===== config.mk =====
export PLATFORM = asap7
export DESIGN_NAME = memory_port_arbiter_flat
export DESIGN_NICKNAME = d
export VERILOG_FILES = /design/src/rtl/memory_port_arbiter_pkg.sv /design/src/rtl/memory_port_arbiter_if.sv /design/src/rtl/memory_port_arbiter_starvation_counter.sv /design/src/rtl/memory_port_arbiter.sv /design/src/flat_wrapper.sv
export SDC_FILE = /design/constraint.sdc
export NUM_CORES = 1
export LEC_CHECK = 0
export BUFFER_PORTS_ARGS = -buffer_cell BUFx2_ASAP7_75t_R
export CAP_MARGIN = 15
export CORE_AREA = 0.5 0.5 10 10.2
export CORNER = BC
export CTS_BUF_LIST = BUFx16f_ASAP7_75t_R
export DETAILED_ROUTE_END_ITERATION = 12
export DIE_AREA = 0 0 10.5 10.7
export PLACE_DENSITY = 0.85
export SYNTH_ARGS = -nofsm -noshare
export SYNTH_HDL_FRONTEND = slang
export SYNTH_SLANG_ARGS = --single-unit

===== constraint.sdc =====
# times in ps, capacitances in fF
create_clock -name clock -period 290 [get_ports clock]
set_clock_uncertainty 15 [all_clocks]
set_input_delay 72.5 -clock clock [delete_from_list [all_inputs] [get_ports clock]]
set_output_delay 72.5 -clock clock [all_outputs]
set_load 2 [all_outputs]

===== src/rtl/memory_port_arbiter_pkg.sv =====
// Shared types for the data-memory port arbiter.
package memory_port_arbiter_pkg;

  typedef enum logic [1:0] {
    NOP           = 2'd0,
    LOAD          = 2'd1,
    STORE_PRELOAD = 2'd2,
    STORE         = 2'd3
  } MemoryMode_t;

  typedef enum logic [1:0] {
    IDLE      = 2'b01,
    CORE_LOCK = 2'b10
  } ArbiterState_t;

  typedef enum logic [1:0] {
    GRANT_NONE,
    GRANT_CORE,
    GRANT_EXT
  } ArbiterGrant_t;

  localparam int STARVE_COUNT_WIDTH = 4;

  function automatic logic isCoreRead(MemoryMode_t mode);
    return (mode == LOAD) || (mode == STORE_PRELOAD);
  endfunction

endpackage


===== src/rtl/memory_port_arbiter_if.sv =====
// External word-access port: request/accept handshake plus one-cycle response.
interface memory_port_arbiter_if;
  logic        extValid;
  logic        extWrite;
  logic [31:0] extAddress;
  logic [31:0] extWriteData;
  logic        extReady;
  logic        extRespValid;
  logic        extRespError;
  logic [31:0] extReadData;

  modport slave (
    input  extValid, extWrite, extAddress, extWriteData,
    output extReady, extRespValid, extRespError, extReadData
  );

  modport master (
    output extValid, extWrite, extAddress, extWriteData,
    input  extReady, extRespValid, extRespError, extReadData
  );
endinterface


===== src/rtl/memory_port_arbiter_starvation_counter.sv =====
// Saturating count of consecutive denied external cycles.
module arbiter_starvation_counter
  import memory_port_arbiter_pkg::*;
#(
  parameter int STARVE_LIMIT = 4
) (
  input  logic clock,
  input  logic reset,
  input  logic clear,
  input  logic increment,
  input  logic freeze,
  output logic atLimit
);

  localparam logic [STARVE_COUNT_WIDTH-1:0] LIMIT = STARVE_LIMIT[STARVE_COUNT_WIDTH-1:0];

  logic [STARVE_COUNT_WIDTH-1:0] starveCount;

  always_ff @(posedge clock or negedge reset) begin
    if (!reset) begin
      starveCount <= '0;
    end else if (!freeze) begin
      if (clear) begin
        starveCount <= '0;
      end else if (increment && (starveCount != LIMIT)) begin
        starveCount <= starveCount + 1'b1;
      end
    end
  end

  assign atLimit = (starveCount == LIMIT);

endmodule


===== src/rtl/memory_port_arbiter.sv =====
// Shares the single-ported data memory between the core and an external port.
//  state     | meaning
//  IDLE      | normal arbitration, core wins unless the external port is starved
//  CORE_LOCK | preload granted; only the core's following STORE may touch memory
module memory_port_arbiter
  import memory_port_arbiter_pkg::*;
#(
  parameter int STARVE_LIMIT        = 4,
  parameter int MEM_WORD_ADDR_WIDTH = 30
) (
  input  logic                           clock,
  input  logic                           reset,
  input  MemoryMode_t                    coreMemoryMode,
  input  logic [31:0]                    coreAddress,
  input  logic [31:0]                    coreWriteData,
  input  logic [3:0]                     coreByteEnable,
  output logic                           coreStall,
  output logic                           coreReadValid,
  output logic [31:0]                    coreReadData,
  output logic                           arbiterError,
  memory_port_arbiter_if.slave           extPort,
  output logic                           memReadEnable,
  output logic                           memWriteEnable,
  output logic [MEM_WORD_ADDR_WIDTH-1:0] memAddress,
  output logic [3:0]                     memByteEnable,
  output logic [31:0]                    memWriteData,
  input  logic [31:0]                    memReadData
);

  ArbiterState_t state;
  ArbiterGrant_t grant;
  logic coreReq, extReq, atLimit, extMisaligned, lockViolation;
  logic coreDoRead, coreDoWrite, extDoAccess;
  logic extRespValidQ, extRespErrorQ, extRespReadQ;
  logic unusedAddrBits;

  // Requests are masked while reset is held so every output stays quiet.
  assign coreReq       = reset && (coreMemoryMode != NOP);
  assign extReq        = reset && extPort.extValid;
  assign extMisaligned = (extPort.extAddress[1:0] != 2'b00);
  assign lockViolation = (state == CORE_LOCK) && (coreMemoryMode != STORE);

  always_comb begin
    grant = GRANT_NONE;
    if (!reset) begin
      grant = GRANT_NONE;
    end else if (state == CORE_LOCK) begin
      grant = GRANT_CORE;
    end else if (extReq && (!coreReq || atLimit)) begin
      grant = GRANT_EXT;
    end else if (coreReq) begin
      grant = GRANT_CORE;
    end
  end

  assign coreDoRead  = (grant == GRANT_CORE) && (state == IDLE) && isCoreRead(coreMemoryMode);
  assign coreDoWrite = (grant == GRANT_CORE) && (coreMemoryMode == STORE);
  assign extDoAccess = (grant == GRANT_EXT) && !extMisaligned;

  assign coreStall        = coreReq && (grant != GRANT_CORE);
  assign extPort.extReady = (grant == GRANT_EXT);

  always_comb begin
    memReadEnable  = coreDoRead  || (extDoAccess && !extPort.extWrite);
    memWriteEnable = coreDoWrite || (extDoAccess &&  extPort.extWrite);
    memAddress     = '0;
    memByteEnable  = '0;
    memWriteData   = '0;
    if (coreDoRead || coreDoWrite) begin
      memAddress = coreAddress[MEM_WORD_ADDR_WIDTH+1:2];
      if (coreDoWrite) begin
        memByteEnable = coreByteEnable;
        memWriteData  = coreWriteData;
      end
    end else if (extDoAccess) begin
      memAddress = extPort.extAddress[MEM_WORD_ADDR_WIDTH+1:2];
      if (extPort.extWrite) begin
        memByteEnable = 4'b1111;
        memWriteData  = extPort.extWriteData;
      end
    end
  end

  always_ff @(posedge clock or negedge reset) begin
    if (!reset) begin
      state         <= IDLE;
      arbiterError  <= 1'b0;
      coreReadValid <= 1'b0;
      extRespValidQ <= 1'b0;
      extRespErrorQ <= 1'b0;
      extRespReadQ  <= 1'b0;
    end else begin
      coreReadValid <= coreDoRead;
      extRespValidQ <= (grant == GRANT_EXT);
      extRespErrorQ <= (grant == GRANT_EXT) && extMisaligned;
      extRespReadQ  <= extDoAccess && !extPort.extWrite;
      case (state)
        IDLE: begin
          if ((grant == GRANT_CORE) && (coreMemoryMode == STORE_PRELOAD)) begin
            state <= CORE_LOCK;
          end
        end
        CORE_LOCK: begin
          if (lockViolation) begin
            arbiterError <= 1'b1;
          end
          state <= IDLE;
        end
        default: state <= IDLE;
      endcase
    end
  end

  // Read data is steered by the owner tag registered alongside the strobe.
  assign coreReadData         = coreReadValid ? memReadData : 32'h0;
  assign extPort.extRespValid = extRespValidQ;
  assign extPort.extRespError = extRespErrorQ;
  assign extPort.extReadData  = extRespReadQ ? memReadData : 32'h0;

  arbiter_starvation_counter #(
    .STARVE_LIMIT(STARVE_LIMIT)
  ) starveCounter (
    .clock    (clock),
    .reset    (reset),
    .clear    ((grant == GRANT_EXT) || !extReq),
    .increment(extReq && (grant != GRANT_EXT)),
    .freeze   (state == CORE_LOCK),
    .atLimit  (atLimit)
  );

  assign unusedAddrBits = ^coreAddress[1:0];

endmodule


===== src/flat_wrapper.sv =====
// flat-port wrapper written by rule: the top's interface ports become plain ports
module memory_port_arbiter_flat import memory_port_arbiter_pkg::*;
#(
  parameter int STARVE_LIMIT        = 4,
  parameter int MEM_WORD_ADDR_WIDTH = 30
)
  (clock, reset, coreMemoryMode, coreAddress, coreWriteData, coreByteEnable, coreStall, coreReadValid, coreReadData, arbiterError, memReadEnable, memWriteEnable, memAddress, memByteEnable, memWriteData, memReadData, extPort_extValid, extPort_extWrite, extPort_extAddress, extPort_extWriteData, extPort_extReady, extPort_extRespValid, extPort_extRespError, extPort_extReadData);
  memory_port_arbiter_if extPort_i ();
  input  logic clock;
  input  logic reset;
  input  MemoryMode_t coreMemoryMode;
  input  logic [31:0] coreAddress;
  input  logic [31:0] coreWriteData;
  input  logic [3:0] coreByteEnable;
  output logic coreStall;
  output logic coreReadValid;
  output logic [31:0] coreReadData;
  output logic arbiterError;
  output logic memReadEnable;
  output logic memWriteEnable;
  output logic [MEM_WORD_ADDR_WIDTH-1:0] memAddress;
  output logic [3:0] memByteEnable;
  output logic [31:0] memWriteData;
  input  logic [31:0] memReadData;
  input wire logic [$bits(extPort_i.extValid)-1:0] extPort_extValid;
  input wire logic [$bits(extPort_i.extWrite)-1:0] extPort_extWrite;
  input wire logic [$bits(extPort_i.extAddress)-1:0] extPort_extAddress;
  input wire logic [$bits(extPort_i.extWriteData)-1:0] extPort_extWriteData;
  output wire logic [$bits(extPort_i.extReady)-1:0] extPort_extReady;
  output wire logic [$bits(extPort_i.extRespValid)-1:0] extPort_extRespValid;
  output wire logic [$bits(extPort_i.extRespError)-1:0] extPort_extRespError;
  output wire logic [$bits(extPort_i.extReadData)-1:0] extPort_extReadData;
  assign extPort_i.extValid = extPort_extValid;
  assign extPort_i.extWrite = extPort_extWrite;
  assign extPort_i.extAddress = extPort_extAddress;
  assign extPort_i.extWriteData = extPort_extWriteData;
  assign extPort_extReady = extPort_i.extReady;
  assign extPort_extRespValid = extPort_i.extRespValid;
  assign extPort_extRespError = extPort_i.extRespError;
  assign extPort_extReadData = extPort_i.extReadData;
  memory_port_arbiter #(.STARVE_LIMIT(STARVE_LIMIT), .MEM_WORD_ADDR_WIDTH(MEM_WORD_ADDR_WIDTH)) u_core (.clock(clock), .reset(reset), .coreMemoryMode(coreMemoryMode), .coreAddress(coreAddress), .coreWriteData(coreWriteData), .coreByteEnable(coreByteEnable), .coreStall(coreStall), .coreReadValid(coreReadValid), .coreReadData(coreReadData), .arbiterError(arbiterError), .extPort(extPort_i), .memReadEnable(memReadEnable), .memWriteEnable(memWriteEnable), .memAddress(memAddress), .memByteEnable(memByteEnable), .memWriteData(memWriteData), .memReadData(memReadData));
endmodule

==> results.sh <==
export IMPL_grt_max_degree=39
export IMPL_place_hpwl_um=1190
export IMPL_syn_area_um2=25.0
export IMPL_final_cells=619
export IMPL_violations="setup timing"
export IMPL_num_rows=35
export IMPL_grt_pass1_wl_um=2010
export IMPL_die_area_um2=112
export IMPL_layout_common_cells="235 x BUFx2, 88 x BUFx3, 72 x AND2x2, 69 x AO32x1, 15 x INVx1"
export IMPL_relSlewSlack=0.707
export IMPL_fin_area_um2=53.2
export IMPL_cts_tree="built"
export IMPL_port_buffers=305
export IMPL_placed_area_um2=49.2
export IMPL_first_global_vias=3994
export IMPL_final_antenna_net_count=0
export IMPL_synth_cell_types=24
export IMPL_antennaDiodeCount=0
export IMPL_final_setup_worst_slack_ps=-10.7
export IMPL_crit_path_start_kind="primary input"
export IMPL_drv_slew=0
export IMPL_status="finished with violations"
export IMPL_track_usage=0.146
export IMPL_syn2layout_area_growth_pct=113
export IMPL_pwr_share_comb=0.517
export IMPL_setup_viol=67
export IMPL_top_level_ports=308
export IMPL_ctsHoldBuffers=0
export IMPL_cp_data_arrival_time_ps=213
export IMPL_clock_root_buffer="BUFx16f"
export IMPL_p_leak_uw=0.0374
export IMPL_clkPwrFrac=0.365
export IMPL_cap_violations=0
export IMPL_utilization=0.595
export IMPL_p_int_uw=234
export IMPL_fin_crit_ps=301
export IMPL_dp_cells=604
export IMPL_rrSetupSlack_ps=93
export IMPL_m2_length_um=430
export IMPL_rsz0062_at_grt="yes"
export IMPL_ys_warn_count=1
export IMPL_path_max_fanout=7
export IMPL_die_w_um=10.5
export IMPL_drt_wl_total_um=1410
export IMPL_gp_congestion=0.673
export IMPL_core_region_area_um2=89.3
export IMPL_pwr_share_seq=0.118
export IMPL_worstSkewPairLatency_ps=27
export IMPL_critPathRequiredTime_ps=203
export IMPL_fin_crit_sh=1.04
export IMPL_worstMarginPinSlew_ps=93.6
export IMPL_drive_gt1_frac=0.769
export IMPL_crit_path_end_kind="primary output"
export IMPL_cts_buffers_inserted=3
export IMPL_clk_pin_slew_ps=6
export IMPL_cts_sinks=11
export IMPL_start_util=0.280
export IMPL_drc=0
export IMPL_irDropWorstVdd_v=0.00347
export IMPL_viasPerCell=6.71
export IMPL_wl_per_cell_um=2.27
export IMPL_layout_commonest_cell="BUFx2"
export IMPL_power_share_switching=0.300
export IMPL_wl_m4_um=311
export IMPL_finalHoldViolCount=0
export IMPL_nets=720
export IMPL_overflow=0
export IMPL_dr_pass1_iters=4
export IMPL_min_path_type="flop to flop"
export IMPL_power_switching_uw=100
export IMPL_die_h_um=10.7
export IMPL_dr_wl_m3_um=564
export IMPL_num_fill_cells=499
export IMPL_fmax_ghz=3.33
export IMPL_ys_seq_area_frac=0.167
export IMPL_path_class="primary input to primary output"
export IMPL_htreeDepth=1
export IMPL_avgSynthCellArea_um2=0.111
export IMPL_drt_iter0_drc=173
export IMPL_ys_ff_latch=11
export IMPL_p_per_area_mw_per_mm2=6300
export IMPL_syn_inst=226
export IMPL_vias=4153
export IMPL_clock_path_buffers=2
## layout make-up
type                       count  area [µm²]  share of cell area
inverter                      14       0.612              0.0115
sequential                    11        4.17              0.0784
tie                           11       0.481             0.00905
timing repair buffer         336        27.1               0.509
clock buffer                   3       0.962              0.0181
clock inverter                 1      0.0437            0.000823
multi-input combinational    173        17.8               0.335
tap                           70        2.04              0.0384
## per-layer routing
| metal | vias up | share of wire | GRT usage |
|---|---|---|---|
| M1 | 1508 | - | - |
| M2 | 1958 | 0.31 | 0.297 |
| M3 | 534 | 0.40 | 0.255 |
| M4 | 153 | 0.22 | 0.117 |
| M5 | 0 | 0.070 | 0.0557 |
| M6 | 0 | 0 | 0 |
| M7 | - | 0 | 0 |
## worst max-delay path, cell delays in order
cell and delay, ps:
BUFx12f 10, OR2x2 17, AO21x1 16, OA211x2 37, BUFx6f 19, AO32x1 22
BUFx3 15
## registers in the layout (all words and copies together) (netlist names)
register / cells
u_core.extRespReadQ: 1
u_core.arbiterError: 1
u_core.extPort.extRespError: 1
u_core.starveCounter.starveCount: 4
u_core.coreReadValid: 1
u_core.state: 2
u_core.extPort.extRespValid: 1
## path summary, 6_finish.rpt
check	startpoint	endpoint	cells after the start
worst min-delay path	u_core.arbiterError	u_core.arbiterError	1
max in group asynchronous	reset	u_core.state[0]	2
worst min register to register	u_core.arbiterError	u_core.arbiterError	1
min in group asynchronous	reset	u_core.state[1]	2
worst max register to register	u_core.starveCounter.starveCount[3]	u_core.state[0]	7
worst max-delay path	coreMemoryMode[1]	memAddress[8]	7
## kinds of logic (layout without fill, tap and decap cells)
| family | Yosys count | in the layout | synth area share |
|---|---|---|---|
| flops | 11 | 11 | 0.167 |
| compound gates | 84 | 84 | 0.389 |
| other cells | 1 | 11 | 0.00175 |
| simple gates | 87 | 87 | 0.306 |
| buf+inv | 41 | 354 | 0.125 |
| xor+xnor | 1 | 1 | 0.00641 |
| fa+ha+maj | 1 | 1 | 0.00524 |
## stage by stage
step | setup TNS [ps] | setup slack [ps] | hold slack [ps] | total power [µW]
global placement | -493 | -11.7 | 22.6 | 196
finish | -420 | -10.7 | 23.0 | 335
detailed placement | -565 | -13.5 | 23.0 | 197
floorplan | 0 | 15.8 | 20.9 | 108
global route | -658 | -13.6 | 24.6 | 344
CTS | -347 | -9.36 | 23.3 | 334
## power groups by stage
stage | Clock [µW] | Combinational, µW | Sequential (µW)
2_1_floorplan | 0 | 67.9 | 40.5
3_3_place_gp | 0 | 155 | 40.3
3_5_place_dp | 0 | 157 | 40.3
4_1_cts | 122 | 172 | 39.6
5_1_grt | 125 | 179 | 39.7
6_report | 122 | 173 | 39.7
## synthesized netlist by cell type (all sizes together)
library cell	n	area share
OR4	1	0.0041
INV	14	0.024
AND3	4	0.015
NOR2	1	0.0035
DFFASRHQN	11	0.17
MAJ	1	0.0052
TIEHI	1	0.0017
AND2	72	0.25
XOR2	1	0.0064
AND4	1	0.0041
NAND2	4	0.014
OR3	3	0.010
OA31	1	0.0087
AO21	4	0.014
OA211	3	0.014
OAI21	3	0.014
AOI21	1	0.0047
BUF	27	0.10
OR2	1	0.0035
OA21	3	0.012
AO32	69	0.32
## repair_timing
item                                    in CTS  in global routing
cloned                                       4                  0
setup buffers                                7                  0
pin swaps                                   27                 10
gates resized for setup                     93                  1
endpoints found under the setup margin      68                 68
Note: power is estimated with default switching activity, not from simulation.
